<file path="config.mk">
export PLATFORM = ihp-sg13g2
export DESIGN_NAME = sodor5_retire_fifo
export DESIGN_NICKNAME = d
export VERILOG_FILES = /design/src/rtl/sodor5_verif_pkg.sv /design/src/rtl/sodor5_retire_fifo.sv
export SDC_FILE = /design/constraint.sdc
export NUM_CORES = 1
export LEC_CHECK = 0
export ABC_AREA = 0
export BUFFER_PORTS_ARGS = -buffer_cell sg13g2_buf_2
export CAP_MARGIN = 20
export CORE_MARGIN = 20
export CORE_UTILIZATION = 55
export DETAILED_ROUTE_END_ITERATION = 10
export GPL_ROUTABILITY_DRIVEN = 0
export PLACE_DENSITY = 0.76
export SYNTH_ARGS = -nofsm -noshare
export SYNTH_HDL_FRONTEND = slang
export SYNTH_SLANG_ARGS = --single-unit
</file>
<file path="constraint.sdc">
create_clock -name clk -period 2.77 [get_ports clk]
set_input_delay 0.277 -clock clk [delete_from_list [all_inputs] [get_ports clk]]
set_output_delay 0.277 -clock clk [all_outputs]
set_load 0.05 [all_outputs]
</file>
<file path="src/rtl/sodor5_verif_pkg.sv">
// Shared types and defaults for the Sodor 5-stage retire-stream commit checker.
package sodor5_verif_pkg;

    typedef struct packed {
        logic [4:0]  rd;
        logic [31:0] data;
    } retire_t;

    typedef enum logic {
        RUN,
        HALT
    } chk_state_e;

    localparam int unsigned DEFAULT_DEPTH   = 8;
    localparam int unsigned DEFAULT_TIMEOUT = 64;

    // Writes to x0 are architecturally discarded, so only rd must agree there.
    function automatic logic retire_match(input retire_t a, input retire_t b);
        return (a.rd == b.rd) && ((a.rd == 5'd0) || (a.data == b.data));
    endfunction

endpackage

</file>
<file path="src/rtl/sodor5_retire_fifo.sv">
// Retire-entry FIFO with no backpressure; a push at full is dropped unless the
// same cycle also pops.
module sodor5_retire_fifo
    import sodor5_verif_pkg::*;
#(
    parameter int unsigned DEPTH = DEFAULT_DEPTH
) (
    input  logic    clk,
    input  logic    reset_n,
    input  logic    push,
    input  logic    pop,
    input  retire_t din,
    output retire_t dout,
    output logic    empty,
    output logic    full
);

    localparam int unsigned AW = $clog2(DEPTH);
    localparam logic [AW:0] PTR_ONE = (AW+1)'(1);

    retire_t     mem_q [DEPTH];
    logic [AW:0] wptr_q, wptr_d;
    logic [AW:0] rptr_q, rptr_d;
    logic        do_push, do_pop;

    always_comb begin
        empty   = (wptr_q == rptr_q);
        full    = (wptr_q[AW] != rptr_q[AW]) && (wptr_q[AW-1:0] == rptr_q[AW-1:0]);
        do_pop  = pop && !empty;
        do_push = push && (!full || do_pop);
        wptr_d  = do_push ? (wptr_q + PTR_ONE) : wptr_q;
        rptr_d  = do_pop  ? (rptr_q + PTR_ONE) : rptr_q;
        dout    = mem_q[rptr_q[AW-1:0]];
    end

    always_ff @(posedge clk or negedge reset_n) begin
        if (!reset_n) begin
            wptr_q <= '0;
            rptr_q <= '0;
        end else begin
            wptr_q <= wptr_d;
            rptr_q <= rptr_d;
        end
    end

    always_ff @(posedge clk) begin
        if (do_push) begin
            mem_q[wptr_q[AW-1:0]] <= din;
        end
    end

endmodule

</file>
======== Word level (Yosys, flattened, before mapping) ========
Memories as Yosys holds them, arrays and structs flattened.
Index checks and enable logic that the tools add are counted.
storage, ports and cells
  register bits ........................... 8
  RAM bits ................................ 296
  word-level logic and storage cells ...... 16
  memories ................................ 1
operators by class
  add/sub/neg operators ................... 2
  equality and inequality tests ........... 3
  multiplexer cells ....................... 2
  reduce and logical (&&, ||, !) cells .... 6
memories
  memory  words  bits a word  rd ports  clocked after memory_dff  write ports  RTL line                  RTL
  mem_q   8      37           1         0                         1            sodor5_retire_fifo.sv:21  retire_t mem_q [DEPTH];
operator list
  cell                   count
  $add A4 B1 Y4 const B  2
  $eq A4 B4 Y1           1
  $eq A3 B3 Y1           1
  $logic_and A1 B1 Y1    3
  $logic_not A1 Y1       2
  $mux W1                2
  $logic_or A1 B1 Y1     1
  $ne A1 B1 Y1           1

======== Depth between registers and ports, before layout ========
Gate-level depths: netlist of run 1.
  depth in word-level cells ............... 7
  mapped depth ............................ 8
  mapped depth without buffers ............ 4

======== Worst setup path before layout of run 1 ========
OpenSTA, ideal clock, no wires.
  kind .................................... register to output
  start ................................... register rptr_q[0]
  end ..................................... output dout[10] (netlist bit)
  arrival ................................. 1,314 ps
  required time ........................... 2,493 ps
  setup slack ............................. 1,179 ps
  stages on the path, launching flop included .. 6
  buffers on the path ..................... 3
  cells stage by stage .................... dfrbpq_1 > buf_16 > buf_1 > buf_2 > mux4_1 > mux2_1
RTL lines
  element                 RTL line                  RTL
  start, declared         sodor5_retire_fifo.sv:23  logic [AW:0] rptr_q, rptr_d;
  start signal, assigned  sodor5_retire_fifo.sv:42  rptr_q <= rptr_d;
  end, declared           sodor5_retire_fifo.sv:13  output retire_t dout,

==> results of run 1 <==
[worst register-to-register path: cells and delay by family, from the launching register on]
family,cells,stage delay [ns]
buf+inv,1,0.33
simple gates,2,0.75
xor+xnor,1,0.32
flops,1,0.23
mux,1,0.22
[area by class of cell]
class / instances / area share (%)
Tie cell: 296 / 7.19
Timing Repair Buffer: 161 / 4.54
Sequential cell: 304 / 49.9
Multi-Input combinational cell: 457 / 31.6
Clock buffer: 49 / 6.78
Inverter: 4 / 0.0729
[power by group through the flow]
stage	Combinational [mW]	Clock, mW	Sequential (mW)
floorplan	5.53	0	9.47
global placement	6.39	0	9.78
detailed placement	6.47	0	9.82
CTS	6.52	3.61	9.77
global route	6.87	3.75	9.93
finish	6.41	3.57	9.75
[worst min path at each step]
| stage | slack (ns) | end | depth (start not counted) | startpoint |
|---|---|---|---|---|
| 3_3_place_gp | 0.30 | wptr_q[0]$_DFFE_PN0P_ | 1 | wptr_q[0]$_DFFE_PN0P_ |
| 4_1_cts | 0.17 | wptr_q[1]$_DFFE_PN0P_ | 3 | push |
| 3_5_place_dp | 0.30 | wptr_q[0]$_DFFE_PN0P_ | 1 | wptr_q[0]$_DFFE_PN0P_ |
| 5_1_grt | 0.18 | wptr_q[1]$_DFFE_PN0P_ | 3 | push |
| 2_1_floorplan | 0.30 | wptr_q[1]$_DFFE_PN0P_ | 1 | wptr_q[1]$_DFFE_PN0P_ |
| 6_report | 0.20 | wptr_q[0]$_DFFE_PN0P_ | 3 | push |
[metrics by stage]
step                power (mW)  setup slack [ns]
CTS                       19.9             0.521
global placement          16.2             0.876
finish                    19.7             0.580
floorplan                 15.0              1.18
global route              20.5             0.395
detailed placement        16.3             0.789
[per-layer routing]
layer	up-vias	GRT usage [%]	part of all wire, %
Metal1	4025	-	-
Metal2	3399	20.0	55
Metal3	35	13.0	44
Metal4	2	0	0.44
Metal5	-	0	0.015
[cells in the final DEF (no fill, tap or decap), drive strengths merged]
| cell | instances |
|---|---|
| and4 | 2 |
| nor2 | 4 |
| xor2 | 1 |
| o21ai | 5 |
| mux2 | 333 |
| or3 | 1 |
| buf | 210 |
| tiehi | 296 |
| nor2b | 3 |
| dfrbpq | 304 |
| nand3 | 6 |
| nand2 | 4 |
| mux4 | 74 |
| inv | 4 |
| and2 | 6 |
| nand4 | 8 |
| xnor2 | 9 |
| a221oi | 1 |
[cell families after synthesis]
family | count (synthesis) | synth area share, %
muxes | 407 | 34.4
xor gates and xnor gates | 10 | 0.561
and+or+nand+nor | 34 | 1.25
DFF | 304 | 57.5
AOI/OAI and AO/OA | 6 | 0.231
buffers and inverters | 102 | 5.99
other | 1 | 0.0280
[flip-flops by register name, indices dropped and copies added, names as in the netlist]
signal and flops:
mem_q 296, rptr_q 4, wptr_q 4
==> results.md, run 1 <==
- Worst EP arrival: 1.91 ns
- Post-synthesis sequential area ratio: between 50% and 60%
- Worst R2R End: mem_q[3][10]$_DFFE_PP_
- Die height: 257 µm
- Headroom to the max-slew limit: approximately three quarters
- Sequential share of power: between 40% and 50%
- Pwr/cell area: between 600 and 700 nW/µm²
- Final Skew: 0.00686 ns
- CP max stage delay: approximately 0.32 ns
- Post-synthesis instance area: ~26000 µm²
- Post-DP Area: 27800 µm²
- Max Clk Rate: 457 MHz
- Top cells by count, synth: 312 x mux2_1, 304 x dfrbpq_1, 74 x mux4_1
- Critical Path Start: rptr_q[0]$_DFFE_PN0P_
- Crit path kind: reg2out
- Total track usage: 8.05%
- TritonCTS buffer count: 47
- DRC: 0
- Starting Density: a little under three fifths
- Internal Power: around 15 mW
- Via Count: ~7500
- Worst path cell trace: buf_1 -> buf_2 -> buf_1 -> mux4_1 -> mux2_1 -> buf_2
- Fin. Hold Viols: 0
- Cells after synthesis: roughly 860
- Fraction of layout cells with a size suffix above 1: roughly 13%
- Clk root buf: buf_8
- Area contributors post-synth: dfrbpq_1 58%, mux2_1 22%, mux4_1 11%
- # setup viols final: 0
- Metal2 wire length: 22000 µm
- Drt wl/cell: around 31 µm
- Core Rows: 56
- TNS Setup: 0 ns
- DRT Pass-1 Iters: 4
- Yosys reg bits: 304
- Pins Over Slew Limit: 0
- Largest net degree at the start of global routing: 9
- Register area: between 10000 and 15000 µm²
- Most frequent cell after synthesis: mux2_1
- R2r worst-path depth: 5
- Leak Pwr: 1230 nW
- CP Capture Type: output port
- Required @ worst endpoint: roughly 2.5 ns
- Area grow syn2layout: 15.4%
- Most used DFF post-synth: dfrbpq_1
- CTS max path bufs: 3
- Post-synth top area share: a little under three fifths
- Switching pwr: ~4.9 mW
- YS warnings: 1
- RSZ-0062 raised after global routing: no
- Yosys top cell by area: dfrbpq_1
- Area of the multi-input gates: approximately 9400 µm²
- Die ar.: about 66000 µm²
- Crit path max-delay cell type: buf_1
- Resized Gates After CTS: 0
- IO Count: 80
- Hold WC Path Type: in2reg
- Fin area: 29900 µm²
- Mapped Avg Cell Area: roughly 30 µm²
- Reg2reg start: wptr_q[3]$_DFFE_PN0P_
- Final Critical Period: 2.19 ns
- Cells after DPL: 1222
- Worst R2R Setup Slack: about 0.79 ns
- Final ANT Viol Nets: 0
- Worst Tran Pin Value: approximately 0.62 ns
- Nets: 1312
- CTS tree: done
- Crit start category: flip-flop
- # H-tree levels: 3
- Max-cap viol count: 0
- Worst-Skew Late Latency: ~0.31 ns
- DRT Wirelength: about 40000 µm
- Initial antenna violation count: 0
- Via/cell ratio: roughly 5.9
- Final Core Density: 65.2%
- Layout Cells excl Fill: ~1300
- Delay-heaviest family, CP: buffers and inverters
- Clock-pin slew on the worst setup and hold paths: 0.03 ns
- Combinational Power Share: between 30% and 40%
- Post-CTS Setup Bufs: 0
- Pins over their fanout limit: 0
- Cts hold-fix bufs: 0
- 1st-iter DRT viols: around 270
- Aggregate global routing overflow: 0
- Dpl hpwl: approximately 29000 µm
- Synth cell types: 23
- Clk sinks: between 300 and 400
- Area of the core: 45800 µm²
- Maximum fanout along the worst path: 8
- N_taps: 0
- Final Cycle Share: 79.0%
- DR WL Metal4: between 150 and 200 µm
- Buf+Inv Stages, Crit Path: 4
- Vias in the first global route: about 8500
- Worst vdd ir: 5.91 mV
- Levels on crit path: 6
- Hold WS: 0.196 ns
- Worst Setup EP: dout[25]
- IO Port Bufs: 79
- Die Span X: about 260 µm
- N_diodes: 0
- Status: complete, no violations
- Clock power frac: ~18%
- Switching Share: 24.9%
- Fill count: ~2000
- First-pass GRT wire length: just over 60000 µm
- Routed wl Metal3: ~18000 µm
No activity file was read; power rests on OpenSTA's default activity.
==> run 2, diff against run 1 <==
--- a/config.mk
+++ b/config.mk
@@ -9,10 +9,10 @@
 export BUFFER_PORTS_ARGS = -buffer_cell sg13g2_buf_2
 export CAP_MARGIN = 20
 export CORE_MARGIN = 20
-export CORE_UTILIZATION = 55
+export CORE_UTILIZATION = 54
 export DETAILED_ROUTE_END_ITERATION = 10
 export GPL_ROUTABILITY_DRIVEN = 0
-export PLACE_DENSITY = 0.76
+export PLACE_DENSITY = 0.78
 export SYNTH_ARGS = -nofsm -noshare
 export SYNTH_HDL_FRONTEND = slang
 export SYNTH_SLANG_ARGS = --single-unit
==> constraint.sdc (replaced) <==
create_clock -name clk -period 1.9 [get_ports clk]
set_input_delay 0.19 -clock clk [delete_from_list [all_inputs] [get_ports clk]]
set_output_delay 0.19 -clock clk [all_outputs]
set_load 0.05 [all_outputs]
==> run 2 against run 1 <==
Critical endpoint is now dout[30]. Largest cell class unchanged. Highest routed layer is now Metal4. Setup slack got worse by 0.48 ns. Clock-buffer cell count did not move. Die area rose by 1.6%. Largest power group unchanged. Via count fell by 0.17%.
==> results.md, run 2 (synthesized netlist as in run 1, its figures left out) <==
- Max-cap viol count: 0
- Largest net degree at the start of global routing: 9
- Max reg flops: 296
- Fraction of layout cells with a size suffix above 1: 15.5%
- N_diodes: 0
- Via Count: ~7400
- Worst Tran Pin Value: ~0.8 ns
- Commonest non-fill, non-tap cell in the layout: mux2_1
- DRT Pass-1 Iters: 4
- N_taps: 0
- Pwr/cell area: around 960 nW/µm²
- Fin. Hold Viols: 0
- Worst R2R End: mem_q[5][4]$_DFFE_PP_
- First-pass GRT wire length: 61000 µm
- Area of the core: 47100 µm²
- Final Skew: around 0.0085 ns
- R2r worst-path depth: 5
- Die Span X: roughly 260 µm
- Most frequent cells in the layout: 312 x mux2_1, 304 x dfrbpq_1, 296 x tiehi
- Hold path depth: 3
- CP Capture Type: output port
- Reg2reg start: rptr_q[1]$_DFFE_PN0P_
- Via/cell ratio: 5.86
- 1st-iter DRT viols: 358
- Aggregate global routing overflow: 0
- Final Critical Period: about 1.8 ns
- Pins over their fanout limit: 0
- Total chip power: 28.8 mW
- Nets: between 1000 and 1500
- Clk root buf: buf_8
- Headroom to the max-slew limit: just under 70%
- CTS tree: done
- Post-DP Area: 27900 µm²
- Initial antenna violation count: 0
- Drt wl/cell: approximately 31 µm
- Pins Over Slew Limit: 0
- Crit path kind: reg2out
- Crit start category: flip-flop
- Starting Density: 55.0%
- Final Core Density: 63.8%
- Hold WC Path Type: in2reg
- Final Cycle Share: about 95%
- Final ANT Viol Nets: 0
- Worst hold endpoint: wptr_q[0]$_DFFE_PN0P_
- IO Port Bufs: 79
- Worst EP arrival: between 1.5 and 2 ns
- DRT Wirelength: a little under 40000 µm
- Required @ worst endpoint: 1.71 ns
- Fin area: ~30000 µm²
- Core Rows: 57
- Area grow syn2layout: 16.1%
- Max Clk Rate: between 500 and 600 MHz
- TritonCTS buffer count: 47
- DRC: 0
- Clk sinks: 304
- Worst-Skew Late Latency: a little over 0.3 ns
- Clock-pin slew on the worst setup and hold paths: about 0.03 ns
- Vias in the first global route: 8441
- # H-tree levels: 3
- TNS Setup: 0 ns
- Die height: about 260 µm
- Status: complete, no violations
- Maximum fanout along the worst path: 7
- RSZ-0062 raised after global routing: no
- Leak Pwr: around 1300 nW
- CTS max path bufs: 3
- Worst vdd ir: between 15 and 20 mV
- Hold Startpoint: push
- Worst R2R Setup Slack: ~0.19 ns
- Die ar.: 67000 µm²
- Total track usage: roughly 7.9%
- # setup viols final: 0
- Dpl hpwl: ~29000 µm
- IO Count: 80
## run 2: repair_timing
item,4_1_cts,5_1_grt
gates resized for setup,11,8
setup buffers,0,3
pin swaps,0,1
hold buffers,0,0
endpoints found under the setup margin,29,64
## run 2: worst max-delay path, stage by stage (launching register included)
cell	delay (ns)
dfrbpq_1	0.23
buf_1	0.24
buf_2	0.26
mux4_1	0.30
mux2_1	0.12
buf_2	0.14
## run 2: per-layer routing
metal | global-route usage [%] | vias up | wire length, µm
Metal1 | - | 4015 | -
Metal2 | 19.7 | 3387 | 22200
Metal3 | 12.5 | 46 | 17100
Metal4 | 0 | 0 | 154
Metal5 | 0 | - | 0
## run 2: area by class of cell
class	count	area, µm²
Clock buffer	49	2030
Fill cell	2072	17000
Inverter	4	21.8
Multi-Input combinational cell	457	9430
Sequential cell	304	14900
Tie cell	296	2150
Timing Repair Buffer	162	1520
## run 2: per-stage QoR
stage	setup slack [ns]	hold WS, ns	std cells
after floorplan	0.396	0.287	1159
after global placement	0.184	0.308	1220
after detailed placement	0.130	0.310	1220
after CTS	0.00380	0.0795	1269
after global routing	0.00929	0.0821	1272
final	0.104	0.107	1272
## run 2: how the worst max path moves through the flow
stage,from,endpoint,slack [ns],cells after the start
5_1_grt,rptr_q[0]$_DFFE_PN0P_,dout[20],0.009,5
2_1_floorplan,rptr_q[0]$_DFFE_PN0P_,dout[10],0.40,5
6_report,rptr_q[0]$_DFFE_PN0P_,dout[30],0.10,5
4_1_cts,rptr_q[0]$_DFFE_PN0P_,dout[9],0.004,5
3_5_place_dp,rptr_q[1]$_DFFE_PN0P_,mem_q[4][17]$_DFFE_PP_,0.13,5
3_3_place_gp,rptr_q[1]$_DFFE_PN0P_,mem_q[4][36]$_DFFE_PP_,0.18,5
## run 2: power breakdown
part	total [mW]	internal [mW]	switching, mW
combinational	9.44	5.18	4.26
clock	5.20	3.39	1.80
sequential	14.2	13.1	1.13
total	28.8	21.7	7.19
==> run 3, diff against run 2 <==
--- a/config.mk
+++ b/config.mk
@@ -5,14 +5,13 @@
 export SDC_FILE = /design/constraint.sdc
 export NUM_CORES = 1
 export LEC_CHECK = 0
-export ABC_AREA = 0
 export BUFFER_PORTS_ARGS = -buffer_cell sg13g2_buf_2
 export CAP_MARGIN = 20
 export CORE_MARGIN = 20
-export CORE_UTILIZATION = 54
+export CORE_UTILIZATION = 55
 export DETAILED_ROUTE_END_ITERATION = 10
 export GPL_ROUTABILITY_DRIVEN = 0
-export PLACE_DENSITY = 0.78
+export PLACE_DENSITY = 0.76
 export SYNTH_ARGS = -nofsm -noshare
 export SYNTH_HDL_FRONTEND = slang
 export SYNTH_SLANG_ARGS = --single-unit
==> constraint.sdc (replaced) <==
create_clock -name clk -period 2.2 [get_ports clk]
set_input_delay 0.22 -clock clk [delete_from_list [all_inputs] [get_ports clk]]
set_output_delay 0.22 -clock clk [all_outputs]
set_load 0.05 [all_outputs]
==> run 3 against run 2 <==
Routed wire length grew 2.7%. Combinational power shrank 14%. Flip-flop and latch count is the same. Sequential share of layout area grew 0.060 points. Via count grew 0.20%. Cell count grew 0.39%. Sequential power shrank 13%. Clock power shrank 14%. Highest routed layer unchanged. Non-clock buffer count grew 5. Final area shrank 0.12%. Die area shrank 1.5%. Critical path depth grew 1.
==> results.md, run 3 (synthesized netlist as in run 1, its figures left out) <==
- Headroom to the max-slew limit: a little over two thirds
- CP Capture Type: output port
- Post-DP Area: 28000 µm²
- Dpl hpwl: approximately 29000 µm
- Clk root buf: buf_8
- Cells after DPL: around 1200
- Die Span X: 257 µm
- Aggregate global routing overflow: 0
- Crit path max-delay cell type: buf_1
- Final Core Density: between 60 and 70%
- Initial antenna violation count: 0
- Final ANT Viol Nets: 0
- Max-cap viol count: 0
- # setup viols final: 0
- Worst path cell trace: buf_1 -> buf_1 -> buf_1 -> mux4_1 -> mux2_1 -> buf_2
- Via/cell ratio: slightly below 6
- Fraction of layout cells with a size suffix above 1: a little over an eighth
- Total track usage: under 10%
- First-pass GRT wire length: 62300 µm
- Pins over their fanout limit: 0
- Post-CTS Setup Bufs: 0
- Crit start category: flip-flop
- # H-tree levels: 3
- Vias in the first global route: around 8500
- Worst R2R Setup Slack: between 0.3 and 0.4 ns
- Worst-Skew Late Latency: around 0.3 ns
- Via Count: 7463
- Status: complete, no violations
- CP max stage delay: roughly 0.28 ns
- Maximum fanout along the worst path: 8
- Area of the core: 45800 µm²
- RSZ-0062 raised after global routing: no
- Worst EP arrival: about 1.8 ns
- Drt wl/cell: between 30 and 40 µm
- Fin. Hold Viols: 0
- Worst vdd ir: between 10 and 15 mV
- Max reg flops: between 200 and 300
- IO Count: 80
- Layout Cells excl Fill: around 1300
- Critical Path Start: rptr_q[1]$_DFFE_PN0P_
- Required @ worst endpoint: between 1.5 and 2 ns
- Slack of the critical path: approximately 0.18 ns
- Nets: 1318
- Worst Setup EP: dout[8]
- Final Cycle Share: about nine tenths
- 1st-iter DRT viols: roughly 290
- Final Critical Period: 2.02 ns
- DRT Pass-1 Iters: 4
- Core Rows: 56
- Pwr/cell area: about 830 nW/µm²
- Largest net degree at the start of global routing: 9
- Resized Gates After CTS: 0
- Crit path kind: reg2out
- Clk sinks: between 300 and 400
- Cts hold-fix bufs: 0
- Fin area: roughly 30000 µm²
- IO Port Bufs: a little under 80
- Starting Density: 56.5%
- Worst Tran Pin Value: 0.753 ns
- Worst R2R End: mem_q[5][13]$_DFFE_PP_
- Reg2reg start: rptr_q[2]$_DFFE_PN0P_
- TritonCTS buffer count: 47
- Clock-pin slew on the worst setup and hold paths: ~0.030 ns
- Most frequent cells in the layout: 312 x mux2_1, 304 x dfrbpq_1, 296 x tiehi
- Pre-CTS WS: about 0.28 ns
- N_diodes: 0
- DRC: 0
- Pins Over Slew Limit: 0
- TNS Setup: 0 ns
- N_taps: 0
- DRT Wirelength: between 40000 and 50000 µm
- CTS max path bufs: 3
- Max Clk Rate: 496 MHz
- Area grow syn2layout: 15.9%
- Fill count: around 2000
- Final Skew: between 0.005 and 0.006 ns
- Leak Pwr: 1220 nW
- CP dominant cell by count: buf_1
- Hold WC Path Type: in2reg
- Die ar.: roughly 66000 µm²
- R2r worst-path depth: 5
- CTS tree: done
- Die height: 257 µm
- Commonest non-fill, non-tap cell in the layout: mux2_1
## run 3: cell types whose count changed in the layout (fill, tap and decap cells not counted)
| cell | change |
|---|---|
| buf_1 | +29 |
| buf_8 | -2 |
| buf_2 | -22 |
## run 3: worst min path at each step
| stage | from | endpoint | slack, ns | depth (start not counted) |
|---|---|---|---|---|
| global route | push | wptr_q[0]$_DFFE_PN0P_ | 0.12 | 3 |
| detailed placement | wptr_q[0]$_DFFE_PN0P_ | wptr_q[0]$_DFFE_PN0P_ | 0.29 | 1 |
| floorplan | wptr_q[1]$_DFFE_PN0P_ | wptr_q[1]$_DFFE_PN0P_ | 0.30 | 1 |
| global placement | wptr_q[0]$_DFFE_PN0P_ | wptr_q[0]$_DFFE_PN0P_ | 0.29 | 1 |
| CTS | push | wptr_q[0]$_DFFE_PN0P_ | 0.12 | 3 |
| finish | push | wptr_q[0]$_DFFE_PN0P_ | 0.14 | 3 |
## run 3: power by group
part,total (mW),internal [mW],switching (mW)
registers,12.3,11.3,0.987
logic,8.14,4.45,3.68
clock network,4.49,2.93,1.56
## run 3: stage by stage
step | power, mW | hold WS, ns
after floorplan | 18.9 | 0.295
after global placement | 20.4 | 0.287
after detailed placement | 20.6 | 0.291
after CTS | 25.1 | 0.115
after global routing | 25.9 | 0.119
final | 24.9 | 0.142
## run 3: critical path: cells and delay by family, from the launching register on
kind | cells | cell delay [ns]
flip-flops | 1 | 0.19
buffers and inverters | 4 | 0.96
multiplexers | 2 | 0.33
## run 3: area by class of cell
type | count | area, µm² | share of cell area, %
Inverter | 4 | 21.8 | 0.0726
Tie cell | 296 | 2150 | 7.16
Timing Repair Buffer | 167 | 1480 | 4.95
Clock buffer | 49 | 2030 | 6.76
Multi-Input combinational cell | 457 | 9430 | 31.4
Sequential cell | 304 | 14900 | 49.6
## run 3: per-layer routing
layer	vias up	track usage (%)	routed length (µm)
Metal2	3403	20.0	22200
Metal1	4029	-	-
Metal5	-	0	0
Metal4	0	0	215
Metal3	31	13.3	18100
